The PDK used here is IHP SG13G2 with a modified .lib file: the timing, capacitance and power values were changed, while the .lef, .gds and wire RC files are unchanged. All results below are for the modified .lib, and differ from what the original PDK gives.

[src/rtl/fifo_wr_ctrl.sv]
// fifo_wr_ctrl: write-domain half of the asynchronous FIFO.
// This block owns the binary and Gray write pointers. It synchronizes the
// read-domain Gray pointer through two flops. From these it derives
// registered full, almost_full, occupancy, ack and overflow for the
// write-side client and the dual-port memory.
module fifo_wr_ctrl #(
    parameter int ADDR_WIDTH   = 4,
    parameter int AFULL_MARGIN = 2
) (
    input  logic                  clk,
    input  logic                  rst,
    input  logic                  wr_en,
    input  logic [ADDR_WIDTH:0]   rd_gptr_async,
    output logic                  wr_mem_en,
    output logic [ADDR_WIDTH-1:0] wr_addr,
    output logic [ADDR_WIDTH:0]   wr_gptr,
    output logic                  full,
    output logic                  almost_full,
    output logic [ADDR_WIDTH:0]   wr_count,
    output logic                  wr_ack,
    output logic                  overflow
);

    localparam int PW = ADDR_WIDTH + 1;
    // Occupancy level at which almost_full asserts.
    localparam logic [PW-1:0] AF_LEVEL  = PW'((1 << ADDR_WIDTH) - AFULL_MARGIN);
    // Inverting the top two Gray bits of the read pointer gives the write
    // pointer value that is exactly DEPTH ahead. With ADDR_WIDTH=1 this
    // inverts both bits.
    localparam logic [PW-1:0] FULL_MASK = PW'(3) << (PW - 2);

    logic [PW-1:0] wptr_bin;
    logic [PW-1:0] wptr_bin_next;
    logic [PW-1:0] gray_next;
    logic [PW-1:0] rq1;
    logic [PW-1:0] rq2;
    logic [PW-1:0] rbin;
    logic [PW-1:0] wr_count_next;
    logic          accept;

    // The memory strobe is combinational, so the write lands on the same
    // edge that advances the pointer.
    assign accept    = wr_en & ~full;
    assign wr_mem_en = accept;
    assign wr_addr   = wptr_bin[ADDR_WIDTH-1:0];

    // Next pointer, its Gray form, and the occupancy seen through the synchronizer.
    always_comb begin
        rbin = '0;
        for (int i = 0; i < PW; i++) begin
            rbin[i] = ^(rq2 >> i);
        end
        wptr_bin_next = accept ? wptr_bin + PW'(1) : wptr_bin;
        gray_next     = wptr_bin_next ^ (wptr_bin_next >> 1);
        wr_count_next = wptr_bin_next - rbin;
    end

    // Two-flop synchronizer for the read-domain Gray pointer.
    always_ff @(posedge clk or negedge rst) begin
        if (!rst) begin
            rq1 <= '0;
            rq2 <= '0;
        end else begin
            rq1 <= rd_gptr_async;
            rq2 <= rq1;
        end
    end

    // Pointer and flag registers. All update at the edge of the accepting or rejecting cycle.
    always_ff @(posedge clk or negedge rst) begin
        if (!rst) begin
            wptr_bin    <= '0;
            wr_gptr     <= '0;
            full        <= 1'b0;
            almost_full <= 1'b0;
            wr_count    <= '0;
            wr_ack      <= 1'b0;
            overflow    <= 1'b0;
        end else begin
            wptr_bin    <= wptr_bin_next;
            wr_gptr     <= gray_next;
            full        <= (gray_next == (rq2 ^ FULL_MASK));
            almost_full <= (wr_count_next >= AF_LEVEL);
            wr_count    <= wr_count_next;
            wr_ack      <= accept;
            overflow    <= wr_en & full;
        end
    end

endmodule

[config.mk]
export PLATFORM = ihp-sg13g2
export DESIGN_NAME = fifo_wr_ctrl
export DESIGN_NICKNAME = d
export VERILOG_FILES = /design/src/rtl/fifo_wr_ctrl.sv
export SDC_FILE = /design/constraint.sdc
export NUM_CORES = 1
export LEC_CHECK = 0
export ABC_AREA = 1
export BUFFER_PORTS_ARGS = -buffer_cell sg13g2_buf_1
export CORE_AREA = 18 18 81 84
export DETAILED_ROUTE_END_ITERATION = 8
export DIE_AREA = 0 0 99 102
export GPL_TIMING_DRIVEN = 0
export LIB_FILES = /design/modified/sg13g2_stdcell_typ_1p20V_25C.lib
export MAX_ROUTING_LAYER = Metal4
export PLACE_DENSITY = 0.82
export SETUP_SLACK_MARGIN = 0.4
export SYNTH_ARGS = -nofsm -noshare
export SYNTH_HDL_FRONTEND = slang
export SYNTH_SLANG_ARGS = --single-unit
[constraint.sdc]
create_clock -name clk -period 1.9 [get_ports clk]
set_clock_uncertainty 0.1 [all_clocks]
set_input_delay 0.38 -clock clk [delete_from_list [all_inputs] [get_ports clk]]
set_output_delay 0.38 -clock clk [all_outputs]
set_load 0.01 [all_outputs]
[ihp-sg13g2_excerpts/config.mk]
# Excerpt of ihp-sg13g2/config.mk
# The design's config.mk overrides what is set with ?=.
export DONT_USE_CELLS += \
sg13g2_lgcp_1 \
sg13g2_sighold \
sg13g2_slgcp_1 \
sg13g2_dfrbp_2
export MIN_ROUTING_LAYER    ?= Metal2
export MAX_ROUTING_LAYER    ?= Metal5
[ihp-sg13g2_excerpts/tech.lef]
# Excerpt of ihp-sg13g2/lef/sg13g2_tech.lef
LAYER Metal1
  TYPE ROUTING ;
  DIRECTION HORIZONTAL ;
  PITCH 0.42 ;
  WIDTH 0.16 ;
END Metal1
LAYER Metal2
  TYPE ROUTING ;
  DIRECTION VERTICAL ;
  PITCH 0.48 ;
  WIDTH 0.20 ;
END Metal2
LAYER Metal3
  TYPE ROUTING ;
  DIRECTION HORIZONTAL ;
  PITCH 0.42 ;
  WIDTH 0.20 ;
END Metal3
LAYER Metal4
  TYPE ROUTING ;
  DIRECTION VERTICAL ;
  PITCH 0.48 ;
  WIDTH 0.20 ;
END Metal4
LAYER Metal5
  TYPE ROUTING ;
  DIRECTION HORIZONTAL ;
  PITCH 0.42 ;
  WIDTH 0.20 ;
END Metal5
# Excerpt of ihp-sg13g2/lef/sg13g2_stdcell.lef
SITE CoreSite
  CLASS CORE ;
  SIZE 0.48 BY 3.78 ;
END CoreSite
[ihp-sg13g2_excerpts/setRC.tcl]
# Excerpt of ihp-sg13g2/setRC.tcl
# Resistance in kohm and capacitance in pF, per um of wire. Final timing uses extracted values instead.
set_layer_rc -layer Metal2 -resistance 2.53519E-03 -capacitance 1.69121E-04
set_layer_rc -layer Metal3 -resistance 1.54329E-03 -capacitance 1.82832E-04
set_layer_rc -layer Metal4 -resistance 6.31424E-04 -capacitance 1.66454E-04
set_layer_rc -layer Metal5 -resistance 6.84051E-04 -capacitance 8.57431E-05
set_wire_rc -signal -resistance 2.07259E-03 -capacitance 1.73072E-04
set_wire_rc -clock -resistance 2.48603E-03 -capacitance 1.44812E-04
[ihp-sg13g2_excerpts/modified/cells.lib]
/* modified .lib (not the original values) */
/* An excerpt, not the whole library; the values are the modified ones that the flow read. Cells:
   for some kinds of gate, the type with the most total area after synthesis of run 1. It also
   covers part of the worst setup path after layout of run 1. Delay tables are given for some arcs
   of that path, cut to the rows and columns near its slews and loads. The other tables are samples,
   cut to their first index points. Everything else is left out. */
/* /design/modified/sg13g2_stdcell_typ_1p20V_25C.lib (modified) */
library (sg13g2_stdcell_typ_1p20V_25C) {
  delay_model : table_lookup;
  capacitive_load_unit (1,pf);
  leakage_power_unit : "1pW";
  time_unit : "1ns";
  voltage_unit : "1V";
  input_threshold_pct_fall : 50;
  input_threshold_pct_rise : 50;
  nom_voltage : 1.2;
  output_threshold_pct_fall : 50;
  output_threshold_pct_rise : 50;
  slew_lower_threshold_pct_fall : 20;
  slew_lower_threshold_pct_rise : 20;
  slew_upper_threshold_pct_fall : 80;
  slew_upper_threshold_pct_rise : 80;
  power_lut_template (POWER_7x7ds1) {
    variable_1 : input_transition_time;
    variable_2 : total_output_net_capacitance;
  }
  lu_table_template (TIMING_DELAY_7x7ds1) {
    variable_1 : input_net_transition;
    variable_2 : total_output_net_capacitance;
  }
  power_lut_template (passive_POWER_7x1ds1) {
    variable_1 : input_transition_time;
  }
  cell (sg13g2_a21oi_1) {
    area : 9.072;
    cell_leakage_power : 119.056;
    pin (Y) {
      direction : "output";
      function : "!((A1*A2)+B1)";
      timing () {
        related_pin : "A1";
        timing_sense : negative_unate;
        timing_type : combinational;
        cell_rise (TIMING_DELAY_7x7ds1) {
          index_1 ("0.0186, 0.0966");
          index_2 ("0.001, 0.0234, 0.039");
          values ( \
            "0.041281, 0.157259, 0.236488", \
            "0.0639301, 0.185823, 0.265425" \
          );
        }
      }
    }
    pin (A1) {
      direction : "input";
      capacitance : 0.00210974;
      rise_capacitance : 0.00209014;
      fall_capacitance : 0.00212934;
    }
    pin (A2) {
      direction : "input";
      capacitance : 0.00213464;
      rise_capacitance : 0.00216707;
      fall_capacitance : 0.00210221;
    }
    pin (B1) {
      direction : "input";
      capacitance : 0.0020148;
      rise_capacitance : 0.00206416;
      fall_capacitance : 0.00196545;
    }
  }
  cell (sg13g2_buf_1) {
    area : 7.2576;
    pin (X) {
      direction : "output";
      function : "A";
      timing () {
        related_pin : "A";
        timing_sense : positive_unate;
        timing_type : combinational;
        cell_rise (TIMING_DELAY_7x7ds1) {
          index_1 ("0.0186, 0.0966");
          index_2 ("0.001, 0.0234");
          values ( \
            "0.0487069, 0.113009", \
            "0.0813148, 0.146243" \
          );
        }
      }
    }
    pin (A) {
      direction : "input";
      capacitance : 0.00199178;
      rise_capacitance : 0.0020176;
      fall_capacitance : 0.00196596;
    }
  }
  cell (sg13g2_dfrbpq_1) {
    area : 48.9888;
    cell_leakage_power : 622.83;
    pin (Q) {
      direction : "output";
      function : "IQ";
      timing () {
        related_pin : "CLK";
        timing_sense : non_unate;
        timing_type : rising_edge;
        cell_rise (TIMING_DELAY_7x7ds1) {
          index_1 ("0.0186, 0.0966");
          index_2 ("0.001, 0.0234");
          values ( \
            "0.148496, 0.210478", \
            "0.184189, 0.246717" \
          );
        }
      }
    }
    pin (CLK) {
      direction : "input";
      capacitance : 0.00290816;
      rise_capacitance : 0.00311782;
      fall_capacitance : 0.00266357;
      internal_power () {
        rise_power (passive_POWER_7x1ds1) {
          index_1 ("0.0186, 0.0966");
          values ( \
            "0.00718042, 0.00692933" \
          );
        }
      }
    }
    pin (D) {
      direction : "input";
      capacitance : 0.0014906;
      rise_capacitance : 0.00148001;
      fall_capacitance : 0.00150121;
    }
    pin (RESET_B) {
      direction : "input";
      capacitance : 0.00534099;
      rise_capacitance : 0.00535142;
      fall_capacitance : 0.0053323;
    }
    ff (IQ,IQN) {
      clear : "RESET_B'";
      clocked_on : "CLK";
      next_state : "D";
    }
  }
  cell (sg13g2_inv_1) {
    area : 5.4432;
    cell_leakage_power : 75.6038;
    pin (Y) {
      direction : "output";
      function : "!(A)";
    }
    pin (A) {
      direction : "input";
      capacitance : 0.00260938;
      rise_capacitance : 0.00265647;
      fall_capacitance : 0.0025623;
    }
  }
  cell (sg13g2_inv_4) {
    area : 10.8864;
    pin (Y) {
      direction : "output";
      function : "!(A)";
      timing () {
        related_pin : "A";
        timing_sense : negative_unate;
        timing_type : combinational;
        cell_fall (TIMING_DELAY_7x7ds1) {
          index_1 ("0.0186, 0.0966");
          index_2 ("0.001, 0.0936");
          values ( \
            "0.0151261, 0.0670663", \
            "0.0297417, 0.10944" \
          );
        }
      }
    }
    pin (A) {
      direction : "input";
      capacitance : 0.0102112;
      rise_capacitance : 0.0103943;
      fall_capacitance : 0.010028;
    }
  }
  cell (sg13g2_nand2_1) {
    area : 7.2576;
    cell_leakage_power : 89.3702;
    pin (Y) {
      direction : "output";
      function : "!(A*B)";
    }
    pin (A) {
      direction : "input";
      capacitance : 0.00282821;
      rise_capacitance : 0.00286909;
      fall_capacitance : 0.00278734;
    }
    pin (B) {
      direction : "input";
      capacitance : 0.00291856;
      rise_capacitance : 0.00303411;
      fall_capacitance : 0.002803;
    }
  }
  cell (sg13g2_nand2_2) {
    area : 10.8864;
    pin (Y) {
      direction : "output";
      function : "!(A*B)";
      timing () {
        related_pin : "A";
        timing_sense : negative_unate;
        timing_type : combinational;
        cell_fall (TIMING_DELAY_7x7ds1) {
          index_1 ("0.0186, 0.0966");
          index_2 ("0.001, 0.0468");
          values ( \
            "0.0238727, 0.110499", \
            "0.0418512, 0.146101" \
          );
        }
      }
    }
    pin (A) {
      direction : "input";
      capacitance : 0.00547979;
      rise_capacitance : 0.00557054;
      fall_capacitance : 0.00538905;
    }
    pin (B) {
      direction : "input";
      capacitance : 0.00559887;
      rise_capacitance : 0.00583326;
      fall_capacitance : 0.00536447;
    }
  }
  cell (sg13g2_nor2_1) {
    area : 7.2576;
    cell_leakage_power : 102.825;
    pin (Y) {
      direction : "output";
      function : "!(A+B)";
      internal_power () {
        related_pin : "B";
        rise_power (POWER_7x7ds1) {
          index_1 ("0.0186, 0.0966, 0.174");
          index_2 ("0.001, 0.0234, 0.039");
          values ( \
            "0.0019538, 0.00231924, 0.00232143", \
            "0.00188083, 0.00209769, 0.00212875", \
            "0.00201561, 0.00207834, 0.00209499" \
          );
        }
      }
    }
    pin (A) {
      direction : "input";
      capacitance : 0.00252376;
      rise_capacitance : 0.00250011;
      fall_capacitance : 0.00254742;
    }
    pin (B) {
      direction : "input";
      capacitance : 0.00242282;
      rise_capacitance : 0.002484;
      fall_capacitance : 0.00236163;
    }
  }
  cell (sg13g2_nor2b_2) {
    area : 12.7008;
    pin (Y) {
      direction : "output";
      function : "!(A+!B_N)";
      timing () {
        related_pin : "A";
        timing_sense : negative_unate;
        timing_type : combinational;
        cell_fall (TIMING_DELAY_7x7ds1) {
          index_1 ("0.0186, 0.0966");
          index_2 ("0.001, 0.0468");
          values ( \
            "0.0148386, 0.0563968", \
            "0.0290787, 0.0905849" \
          );
        }
      }
    }
    pin (A) {
      direction : "input";
      capacitance : 0.00470747;
      rise_capacitance : 0.00483722;
      fall_capacitance : 0.00457772;
    }
    pin (B_N) {
      direction : "input";
      capacitance : 0.00222479;
      rise_capacitance : 0.00226177;
      fall_capacitance : 0.00218781;
    }
  }
  cell (sg13g2_xnor2_1) {
    area : 14.5152;
    cell_leakage_power : 243.459;
    pin (Y) {
      direction : "output";
      function : "!(A^B)";
      timing () {
        related_pin : "B";
        timing_sense : non_unate;
        timing_type : combinational;
        cell_rise (TIMING_DELAY_7x7ds1) {
          index_1 ("0.0186, 0.0966, 0.174");
          index_2 ("0.001, 0.0234, 0.039");
          values ( \
            "0.044783, 0.1712, 0.256721", \
            "0.0716671, 0.205412, 0.291209", \
            "0.0885277, 0.237972, 0.32469" \
          );
        }
      }
      internal_power () {
        related_pin : "B";
        rise_power (POWER_7x7ds1) {
          index_1 ("0.0186, 0.0966, 0.174");
          index_2 ("0.001, 0.0234, 0.039");
          values ( \
            "0.00739783, 0.00736709, 0.00719925", \
            "0.00708425, 0.00723086, 0.00719523", \
            "0.00708944, 0.00724383, 0.00719269" \
          );
        }
      }
    }
    pin (A) {
      direction : "input";
      capacitance : 0.00393525;
      rise_capacitance : 0.00395849;
      fall_capacitance : 0.00391202;
    }
    pin (B) {
      direction : "input";
      capacitance : 0.00356182;
      rise_capacitance : 0.00357673;
      fall_capacitance : 0.00354691;
    }
  }
}
(results with the modified .lib)
**Cells and area after synthesis of run 1, for the excerpt's cell types**

Instances and area:

| library cell | number | area (um2) |
|---|---|---|
| dfrbpq_1 | 28 | 1371.7 |
| xnor2_1 | 13 | 188.7 |
| nor2_1 | 14 | 101.6 |
| inv_1 | 13 | 70.8 |
| nor2b_2 | 5 | 63.5 |
| nand2_1 | 4 | 29.0 |
| inv_4 | 1 | 10.9 |
| nand2_2 | 1 | 10.9 |
| a21oi_1 | 1 | 9.1 |
| types not in the excerpt (7) | 28 | 281.2 |
| total | 108 | 2137.4 |

**Worst setup path after layout of run 1, arc by arc**

Loads are pin plus wire capacitance. Wire resistance can move a delay away from a plain table lookup.

- Path kind: input-to-reg
- Arrival at the input port: 0.3800 ns

Arc by arc:

| library cell | pins | edges | input wire delay (ns) | input transition (ns) | fanout | load (pF) | cell delay (ns) |
|---|---|---|---|---|---|---|---|
| buf_1 | A -> X | rise -> rise | 0.0000 | 0.0001 | 1 | 0.0112 | 0.0700 |
| inv_4 | A -> Y | rise -> fall | 0.0001 | 0.0522 | 2 | 0.0082 | 0.0263 |
| nor2_2 | B -> Y | fall -> rise | 0.0001 | 0.0167 | 4 | 0.0172 | 0.0588 |
| nand2_2 | A -> Y | rise -> fall | 0.0002 | 0.0644 | 2 | 0.0081 | 0.0495 |
| xnor2_1 | B -> Y | fall -> rise | 0.0000 | 0.0370 | 6 | 0.0231 | 0.1775 |
| nor2b_2 | B_N -> Y | rise -> rise | 0.0002 | 0.2022 | 3 | 0.0135 | 0.1376 |
| nor2_2 | A -> Y | rise -> fall | 0.0001 | 0.0546 | 2 | 0.0065 | 0.0324 |
| nor2b_2 | B_N -> Y | fall -> fall | 0.0000 | 0.0204 | 2 | 0.0117 | 0.0627 |
| nor2b_2 | A -> Y | fall -> rise | 0.0002 | 0.0324 | 1 | 0.0060 | 0.0365 |
| nor2b_2 | A -> Y | rise -> fall | 0.0000 | 0.0324 | 3 | 0.0132 | 0.0293 |
| nor2b_2 | A -> Y | fall -> rise | 0.0001 | 0.0279 | 2 | 0.0092 | 0.0427 |
| nor2b_1 | A -> Y | rise -> fall | 0.0001 | 0.0406 | 2 | 0.0065 | 0.0313 |
| nor2b_1 | A -> Y | fall -> rise | 0.0000 | 0.0255 | 1 | 0.0054 | 0.0468 |
| nor2b_1 | A -> Y | rise -> fall | 0.0001 | 0.0455 | 1 | 0.0039 | 0.0273 |
| nor2_1 | B -> Y | fall -> rise | 0.0000 | 0.0198 | 2 | 0.0076 | 0.0555 |
| nand2_1 | A -> Y | rise -> fall | 0.0000 | 0.0583 | 1 | 0.0023 | 0.0410 |

- Data arrival time: 1.3068 ns
- Required time: 1.8977 ns
- Slack: 0.5910 ns

(results with the modified .lib)
==> flow_summary_export.csv, run 1 <==
group,metric,value,unit
detailed_routing,wl_per_cell,20.58,µm
cts,path_clk_slew,0.07,ns
sta,max_freq,0.7639,GHz
power,power_density,625.4,nW/µm²
die,taps,0,
sta,final_hold_viol_count,0,
yosys,yosys.cell_types.count,16,
power,cellLeakagePower,104.2,nW
die,die_h,102,µm
setup_path,r2r_end,"almost_full$_DFF_PN0_",
setup_path,crit_top_cell,"nor2b_2",
flow_run,maxCapViolCount,0,
setup_path,cp_slowest_cell,"xnor2_1",
power,p_seq_share,48.8,%
detailed_routing,first_pass_iters,4,
cts,root_buffer,"buf_2",
yosys,syn_nets,116,
cts,cts_setup_buffers,0,
yosys,yosysWarnings,1,
power,p_sw_share,33.03,%
die,start_util,53.30,%
yosys,synth_comb_area_leader,"simple AND/OR/NAND/NOR gates",
cts,cts_buffer_depth,2,
power,internal_power,1.005,mW
finish,drive_gt1_share,13.29,%
power,ir_worst_vdd,0.003452,V
yosys,synth_mux_area_share,0,%
placed_design,gp_congestion,0.5803,
hold_path,min_from,"rq1[1]$_DFF_PN0_",
sta,slew_headroom,90.88,%
yosys,yosysSeqAreaShare,64.18,%
detailed_routing,drt_iter0_drc,64,
cts,cts_tree,"built",
placed_design,port_buffers,26,
cts,cts_hold_buf,0,
power,clockPowerShare,9.9,%
yosys,yosys.area_share.simple,20.37,%
yosys,postSynthRegisterBits,28,
cts,ctsHtreeMaxLevel,2,
finish,area_growth,12.31,%
yosys,synth-xor-area-share,10.87,%
setup_path,startpoint_type,"input pin",
sta,rsz0062_at_grt,"false",
setup_path,reg2regPathDepth,14,
outcome,status,"completed",
sta,setup_viol_count_final,0,
die,die_w,99,µm
die,row_count,17,
setup_path,crit_chain,"buf_1, inv_4, nor2_2, nand2_2, xnor2_1, nor2b_2, nor2_2, nor2b_2, nor2b_2, nor2b_2, nor2b_2, nor2b_1, nor2b_1, nor2b_1, nor2_1, nand2_1",
sta,period_minus_slack,1.309,ns
hold_path,holdPathStages,0,
power,pwr-share-comb,41.3,%
global_route,grt_usage,6.451,%
detailed_routing,drc,0,
sta,final_max_slew_viol_count,0,
finish,nets,153,
cts,cts_resized,0,
detailed_routing,ant_nets,0,
setup_path,worst-setup-path-type,"in2reg",
hold_path,min_path_type,"reg2reg",
cts,insertion_delay,0.20,ns
yosys,syn_area,2137,µm²
setup_path,endpoint_kind,"flop",
sta,tightest_slew,0.2287,ns
detailed_routing,drt-total-wl,2943,µm
setup_path,max_stage_delay,0.18,ns
sta,drv_fanout,0,
global_route,grt_pass1_wl,5112,µm
setup_path,crit_buf_inv,2,
sta,finalCritPeriodShare,68.90,%
power,power,1.501,mW
placed_design,placed_area,2355,µm²
yosys,synth-compound-area-share,0.4244,%
die,io_pins,27,
setup_path,critical_path.top_delay_family,"simple AND/OR/NAND/NOR gates",
global_route,grt_pass1_vias,821,
yosys,syn_inst,108,
setup_path,cp.arrival,1.31,ns
placed_design,dp_hpwl,2427,µm
finish,fin_area,2400,µm²
power,p_switching,495.9,µW
yosys,syn_area_per_cell,19.79,µm²
cts,numCtsBuffers,5,
global_route,grt.overflow.total,0,
setup_path,cp.required,1.90,ns
sta,fin_setup_tns,0,ns
die,die_area,10100,µm²
die,core,4010,µm²
detailed_routing,dr_total_vias,754,
cts,cts_sinks,28,
setup_path,r2r_slack,0.66,ns
setup_path,worstReg2RegStart,"full$_DFF_PN0_",
global_route,antenna_found_initial,0,
detailed_routing,vias_per_cell,5.273,
global_route,grt_max_degree,9,
setup_path,worstPathMaxFanout,6,
finish,n_antenna_cell,0,
hold_path,holdPathEnd,"rq2[1]$_DFF_PN0_",
-- synthesized netlist by cell type --
library cell | count | area share, %
nor4_1 | 1 | 0.51
xor2_1 | 3 | 2.0
inv_4 | 1 | 0.51
inv_2 | 1 | 0.34
a21oi_1 | 1 | 0.42
nand2b_1 | 1 | 0.42
nor2_1 | 14 | 4.8
xnor2_1 | 13 | 8.8
nor3_1 | 9 | 3.8
nor2b_1 | 7 | 3.0
nand2_1 | 4 | 1.4
nand2_2 | 1 | 0.51
nor2b_2 | 5 | 3.0
dfrbpq_1 | 28 | 64
inv_1 | 13 | 3.3
nor2_2 | 6 | 3.1
-- worst register-to-register path, stage by stage (launching register included) --
cell and delay, ns:
dfrbpq_1 0.20, nor2_2 0.07, nand2_2 0.05, xnor2_1 0.18, nor2b_2 0.14, nor2_2 0.03
nor2b_2 0.06, nor2b_2 0.04, nor2b_2 0.03, nor2b_2 0.04, nor2b_1 0.03, nor2b_1 0.05
nor2b_1 0.03, nor2_1 0.06, nand2_1 0.04
-- routing by layer --
| layer | vias to the layer above | track usage, % | wire length, µm |
|---|---|---|---|
| Metal1 | 422 | - | - |
| Metal2 | 322 | 12.22 | 1697 |
| Metal3 | 10 | 6.986 | 1177 |
| Metal4 | 0 | 0 | 69 |
| Metal5 | - | - | 0 |
-- sequential cells by signal (all words and copies together), names as in the netlist --
signal       flops
rq1              5
rq2              5
wptr_bin         5
wr_count         5
wr_gptr          4
almost_full      1
full             1
overflow         1
wr_ack           1
-- stage by stage --
step / cells / setup slack, ns / utilization (%) / hold slack [ns]
after global routing: 143 / 0.4805 / 59.86 / 0.1039
final: 143 / 0.5910 / 59.86 / 0.09457
after global placement: 134 / 0.4521 / 58.01 / 0.07492
after floorplan: 108 / 0.5973 / - / 0.07439
after CTS: 143 / 0.5984 / 59.86 / 0.09640
after detailed placement: 138 / 0.3784 / 58.73 / 0.07686
-- logic make-up after synthesis --
| kind of cell | count (synthesis) |
|---|---|
| xor gates and xnor gates | 16 |
| and+or+nand+nor | 48 |
| DFF | 28 |
| AOI/OAI and AO/OA | 1 |
| buffers and inverters | 15 |
-- layout make-up --
class,instances,area (µm²)
Timing Repair Buffer,30,217.7
Clock buffer,5,45.36
Inverter,15,88.91
Fill cell,203,1609
Multi-Input combinational cell,65,676.8
Sequential cell,28,1372
-- cells in the final DEF, fill, tap and decap left out --
cell type / synthesis / layout
inv_1: 13 / 13
inv_4: 1 / 1
buf_2: 0 / 5
nand2_1: 4 / 4
a21oi_1: 1 / 1
dfrbpq_1: 28 / 28
nor4_1: 1 / 1
nand2b_1: 1 / 1
xor2_1: 3 / 3
buf_1: 0 / 30
nor2_1: 14 / 14
nor3_1: 9 / 9
nor2b_2: 5 / 5
inv_2: 1 / 1
nand2_2: 1 / 1
nor2b_1: 7 / 7
xnor2_1: 13 / 13
nor2_2: 6 / 6
-- power by group through the flow --
stage               Sequential (mW)  Clock (mW)  Combinational [mW]
detailed placement            0.744           0               0.630
global placement              0.738           0               0.601
finish                        0.732       0.149               0.620
global route                  0.742       0.180               0.730
CTS                           0.733       0.156               0.633
floorplan                     0.780           0               0.406
-- worst max path at each step --
stage               start               endpoint  cells past startpoint
floorplan           wr_en  almost_full$_DFF_PN0_                     15
finish              wr_en  almost_full$_DFF_PN0_                     16
global route        wr_en  almost_full$_DFF_PN0_                     16
detailed placement  wr_en  almost_full$_DFF_PN0_                     16
global placement    wr_en  almost_full$_DFF_PN0_                     16
CTS                 wr_en  almost_full$_DFF_PN0_                     16
Power figures use the tool's default switching activity.
==> inputs of run 2 (changes only) <==
ABC_AREA = 0   (was 1)
CORE_AREA = default   (was 18 18 81 84)
CORE_ASPECT_RATIO = 1.1   (was default)
CORE_UTILIZATION = 52   (was default)
DIE_AREA = default   (was 0 0 99 102)
PLACE_DENSITY = 0.77   (was 0.82)
clock period = 1.15 ns   (was 1.9 ns; I/O delays follow)
(results with the modified .lib)
==> run 2 against run 1 <==
Net effect: the run now ends with negative setup slack unresolved; non-clock buffer count grew 69; via count rose by 140%; clock-buffer cell count rose by 2; core utilization is 13 points higher; die area is 27% higher; register-to-register slack lost 1.2 ns; critical endpoint unchanged; largest cell class is now multi-input combinational cells; highest routed layer unchanged.
==> flow_summary_export.csv, run 2 <==
group,metric,value,unit
yosys,synth_ff_type,"dfrbpq_1",
finish,mostFrequentLayoutCell,"buf_1",
global_route,grt_max_degree,9,
detailed_routing,wl_metal3,2858,µm
global_route,grt.overflow.total,0,
detailed_routing,dr_wl_metal4,519,µm
finish,drive_gt1_share,21.69,%
sta,fin_setup_tns,-2.340,ns
die,die_h,116.8,µm
sta,final_max_slew_viol_count,0,
detailed_routing,drt_iter0_drc,232,
cts,root_buffer,"buf_4",
die,taps,0,
setup_path,startpoint_type,"flop",
setup_path,endpoint_kind,"flop",
cts,path_clk_slew,0.06,ns
detailed_routing,drt-metal2-wl,3522,µm
setup_path,worst-setup-path-type,"reg2reg",
yosys,post-synth-top-area-cell,"dfrbpq_1",
detailed_routing,vias_per_cell,6.251,
die,die_w,109.4,µm
die,start_util,53.93,%
finish,n_antenna_cell,0,
sta,setup_viol_count_final,9,
yosys,post-synth-top-count-cell,"dfrbpq_1",
sta,setup_ws,-0.5755,ns
die,io_pins,27,
sta,drv_fanout,0,
setup_path,r2r_slack,-0.58,ns
detailed_routing,drc,0,
placed_design,post-place-ws,-0.7507,ns
yosys,synth_top_area_share,43.35,%
flow_run,maxCapViolCount,0,
cts,cts_buffer_depth,2,
finish,final_cell_mix,"buf_1 (51), buf_2 (29), dfrbpq_1 (24)",
sta,tightest_slew,0.1846,ns
yosys,syn_inst,200,
outcome,violations,"negative setup slack",
yosys,syn_nets,208,
placed_design,gp_congestion,0.5616,
die,row_count,21,
power,power_density,916.7,nW/µm²
finish,nets,303,
detailed_routing,first_pass_iters,4,
cts,insertion_delay,0.20,ns
cts,ctsHtreeMaxLevel,2,
cts,cts_tree,"built",
finish,area_growth,35.89,%
sta,max_freq,0.5795,GHz
power,cellLeakagePower,125.9,nW
sta,slew_headroom,92.64,%
detailed_routing,drt-total-wl,6901,µm
power,ir_worst_vdd,0.006707,V
yosys,synth_commonest_cells,"dfrbpq_1 (28), xnor2_1 (23), nor2_1 (17), a21oi_1 (13)",
placed_design,port_buffers,26,
sta,period_minus_slack,1.726,ns
yosys,postSynthRegisterBits,28,
sta,final_hold_viol_count,0,
sta,hold_slack,0.01469,ns
yosys,yosysSeqAreaShare,43.35,%
yosys,syn_area,3164,µm²
global_route,antenna_found_initial,0,
detailed_routing,dr_total_vias,1844,
placed_design,dp_hpwl,4395,µm
global_route,grt_usage,10.09,%
setup_path,cp.arrival,1.69,ns
detailed_routing,dr.max_layer_used,"Metal4",
setup_path,cp.required,1.11,ns
hold_path,min_path_type,"in2reg",
global_route,grt_pass1_wl,10530,µm
setup_path,worstPathMaxFanout,5,
global_route,grt_pass1_vias,1666,
sta,finalCritPeriodShare,150.0,%
finish,final_core_util,73.28,%
detailed_routing,wl_per_cell,23.39,µm
yosys,yosys.cell_types.count,25,
yosys,synth.area.top_cells,"dfrbpq_1 (43%), xnor2_1 (11%), mux2_1 (4.0%), nor2_1 (3.9%), a21oi_1 (3.7%)",
sta,rsz0062_at_grt,"true",
yosys,syn_area_per_cell,15.82,µm²
outcome,status,"finished, violations left",
detailed_routing,ant_nets,0,
die,core,5868,µm²
cts,numCtsBuffers,5,
die,die_area,12780,µm²
yosys,yosysWarnings,1,
cts,cts_sinks,28,
## run 2: power by group
part / switching (mW) / internal [mW]
Sequential: 0.100 / 1.15
Clock: 0.210 / 0.134
Combinational: 1.21 / 1.13
Total: 1.52 / 2.42
## run 2: routing by layer
metal / GRT usage (%) / vias to the layer above
Metal5: - / -
Metal4: 0 / 0
Metal3: 10.23 / 109
Metal2: 19.99 / 829
Metal1: - / 906
## run 2: final timing paths
| check | from | to | depth (start not counted) |
|---|---|---|---|
| min in group asynchronous | rst | wr_count[2]$_DFF_PN0_ | 3 |
| worst max register to register | rq2[4]$_DFF_PN0_ | almost_full$_DFF_PN0_ | 12 |
| worst min register to register | rq1[1]$_DFF_PN0_ | rq2[1]$_DFF_PN0_ | 0 |
| worst min-delay path | rd_gptr_async[0] | rq1[0]$_DFF_PN0_ | 1 |
| max in group asynchronous | rst | overflow$_DFF_PN0_ | 3 |
| worst max-delay path | rq2[4]$_DFF_PN0_ | almost_full$_DFF_PN0_ | 12 |
## run 2: logic make-up (layout without fill, tap and decap cells)
group                     count (synthesis)  in the layout  share of synthesized area, %
DFF                                      28             28                         43.35
and+or+nand+nor                          72             72                         19.73
muxes                                     7              7                         4.014
xor gates and xnor gates                 28             28                         12.84
AOI/OAI and AO/OA                        43             43                         14.56
buffers and inverters                    22            117                         5.505
## run 2: timing repair
item | 4_1_cts | 5_1_grt
hold buffers | 2 | 2
pin swaps | 16 | 9
setup buffers | 32 | 12
setup endpoints to repair | 37 | 43
hold endpoints to repair | 2 | 2
resized for setup | 49 | 15
## run 2: metrics by stage
| stage | total power, mW | cell area, µm² | cells |
|---|---|---|---|
| 2_1_floorplan | 2.460 | 3213 | 200 |
| 3_3_place_gp | 2.884 | 3402 | 226 |
| 3_5_place_dp | 2.952 | 3504 | 240 |
| 4_1_cts | 3.737 | 4104 | 281 |
| 5_1_grt | 4.209 | 4300 | 295 |
| 6_report | 3.942 | 4300 | 295 |
## run 2: area by class of cell
type / instances / area [µm²]
buffer: 11 / 177.8
clock buffer: 7 / 87.09
fill: 258 / 1568
inverter: 11 / 65.32
multi-input combinational: 150 / 1640
sequential: 28 / 1379
timing repair buffer: 88 / 950.7
## run 2: worst max-delay path, stage by stage (launching register included)
cell and delay (ns):
dfrbpq_1 0.18, buf_8 0.08, buf_16 0.07, xnor2_1 0.09, buf_8 0.10, xor2_1 0.18
buf_1 0.12, xnor2_1 0.06, a221oi_1 0.19, nor4_1 0.08, a221oi_1 0.18, nand2b_1 0.07
a221oi_1 0.10
==> inputs of run 3 (changes only) <==
SKIP_CTS_REPAIR_TIMING = 1   (was default)
(results with the modified .lib)
==> run 3 against run 2 <==
Net effect: the flow still finishes with violations (negative setup slack); critical path depth stayed put; core utilization shrank 1.7 points; final cell count fell by 4.1%; total power shrank 5.0%; via count down 4.7%; setup slack got worse by 0.018 ns; non-clock buffer count down 12; cell area is 2.3% lower; sequential share of layout area is 0.75 points higher.
==> flow_summary_export.csv, run 3 (synthesized netlist as in run 2, its figures left out) <==
group,metric,value,unit
finish,multiInputGateArea,1662,µm²
detailed_routing,first_pass_iters,4,
detailed_routing,wl_per_cell,22.97,µm
cts,cts_buffer_depth,2,
sta,slew_headroom,92.10,%
power,power_density,891.4,nW/µm²
cts,ctsHtreeMaxLevel,2,
sta,max_freq,0.5734,GHz
setup_path,crit_top_cell,"a221oi_1",
setup_path,r2r_end,"almost_full$_DFF_PN0_",
placed_design,placed_area,3504,µm²
setup_path,endpoint_kind,"flop",
sta,period_minus_slack,1.744,ns
finish,drive_gt1_share,20.49,%
setup_path,reg2regPathDepth,12,
cts,root_buffer,"buf_4",
detailed_routing,drc,0,
sta,finalCritPeriodShare,151.6,%
detailed_routing,ant_nets,0,
placed_design,post-place-ws,-0.7507,ns
finish,post_layout_nonfiller_instances,283,
die,die_h,116.8,µm
global_route,grt_pass1_vias,1526,
die,die_w,109.4,µm
setup_path,cp.depth,12,
setup_path,cp_slowest_cell,"dfrbpq_1",
sta,final_max_slew_viol_count,0,
setup_path,crit_buf_inv,4,
sta,setup_ws,-0.5939,ns
placed_design,placedCellCount,240,
finish,fin_area,4202,µm²
placed_design,port_buffers,26,
cts,insertion_delay,0.20,ns
setup_path,crit_chain,"buf_8, buf_16, xnor2_1, buf_8, mux2_1, a21o_1, a221oi_1, buf_2, nand3_1, a221oi_1, nand2b_1, a221oi_1",
setup_path,crit_path_start,"rq2[4]$_DFF_PN0_",
setup_path,critical_path.top_delay_family,"compound AO/OA/AOI/OAI gates",
die,core,5868,µm²
finish,final_cell_mix,"buf_1 (48), dfrbpq_1 (24), xnor2_1 (23)",
setup_path,cp.arrival,1.71,ns
setup_path,max_stage_delay,0.20,ns
die,start_util,53.93,%
setup_path,worstPathMaxFanout,7,
sta,tightest_slew,0.1980,ns
detailed_routing,dr_total_vias,1758,
die,io_pins,27,
power,cellLeakagePower,130.4,nW
setup_path,worstReg2RegStart,"rq2[4]$_DFF_PN0_",
sta,setup_viol_count_final,8,
setup_path,cp.required,1.11,ns
global_route,antenna_found_initial,0,
finish,ff_latch_area,1379,µm²
power,ir_worst_vdd,0.01125,V
global_route,grt_max_degree,9,
detailed_routing,vias_per_cell,6.212,
sta,drv_fanout,0,
outcome,status,"finished, violations left",
die,row_count,21,
finish,num-fill-cells,266,
outcome,violations,"negative setup slack",
finish,n_antenna_cell,0,
flow_run,maxCapViolCount,0,
setup_path,startpoint_type,"flop",
global_route,grt_pass1_wl,9230,µm
cts,numCtsBuffers,5,
hold_path,min_path_type,"reg2reg",
sta,rsz0062_at_grt,"true",
detailed_routing,drt-total-wl,6500,µm
sta,final_hold_viol_count,0,
cts,cts_tree,"built",
die,die_area,12780,µm²
placed_design,gp_congestion,0.5616,
hold_path,min_from,"rq1[1]$_DFF_PN0_",
placed_design,dp_hpwl,4395,µm
detailed_routing,drt_iter0_drc,103,
power,power,3.746,mW
die,taps,0,
setup_path,r2r_slack,-0.59,ns
cts,path_clk_slew,0.06,ns
sta,hold_slack,0.08735,ns
hold_path,holdPathStages,0,
cts,cts_sinks,28,
finish,area_growth,32.80,%
finish,mostFrequentLayoutCell,"buf_1",
hold_path,holdPathEnd,"rq2[1]$_DFF_PN0_",
global_route,grt_usage,8.862,%
finish,nets,291,
setup_path,worst-setup-path-type,"reg2reg",
sta,fin_setup_tns,-2.125,ns
finish,final_core_util,71.61,%
global_route,grt.overflow.total,0,
run 3: changes by cell type in the layout (fill, tap and decap cells not counted), moves of 3 or more:
cell	previous run	this run
buf_1	51	48
a21oi_1	12	9
a21oi_2	1	4
buf_8	15	10
buf_2	29	22
run 3: metal layers:
layer | routed length [µm] | up-vias | track usage [%]
Metal1 | - | 888 | -
Metal2 | 3301 | 800 | 16.55
Metal3 | 2785 | 70 | 9.725
Metal4 | 413 | 0 | 0
Metal5 | 0 | - | -
run 3: how the worst max path moves through the flow:
stage / to / slack (ns)
final: almost_full$_DFF_PN0_ / -0.59
after global routing: almost_full$_DFF_PN0_ / -0.71
after CTS: almost_full$_DFF_PN0_ / -0.79
after detailed placement: almost_full$_DFF_PN0_ / -0.75
after global placement: almost_full$_DFF_PN0_ / -0.55
after floorplan: almost_full$_DFF_PN0_ / -0.35
run 3: report_power, final:
group / switching, mW / total [mW] / internal, mW
combinational: 1.13 / 2.14 / 1.01
sequential: 0.111 / 1.26 / 1.15
clock: 0.213 / 0.347 / 0.134
total: 1.45 / 3.75 / 2.30
run 3: cell type report:
cell class,instances,area share [%]
buffer,11,4.275
clock buffer,7,2.073
timing repair buffer,76,19.56
inverter,11,1.727
multi-input combinational,150,39.55
sequential,28,32.82
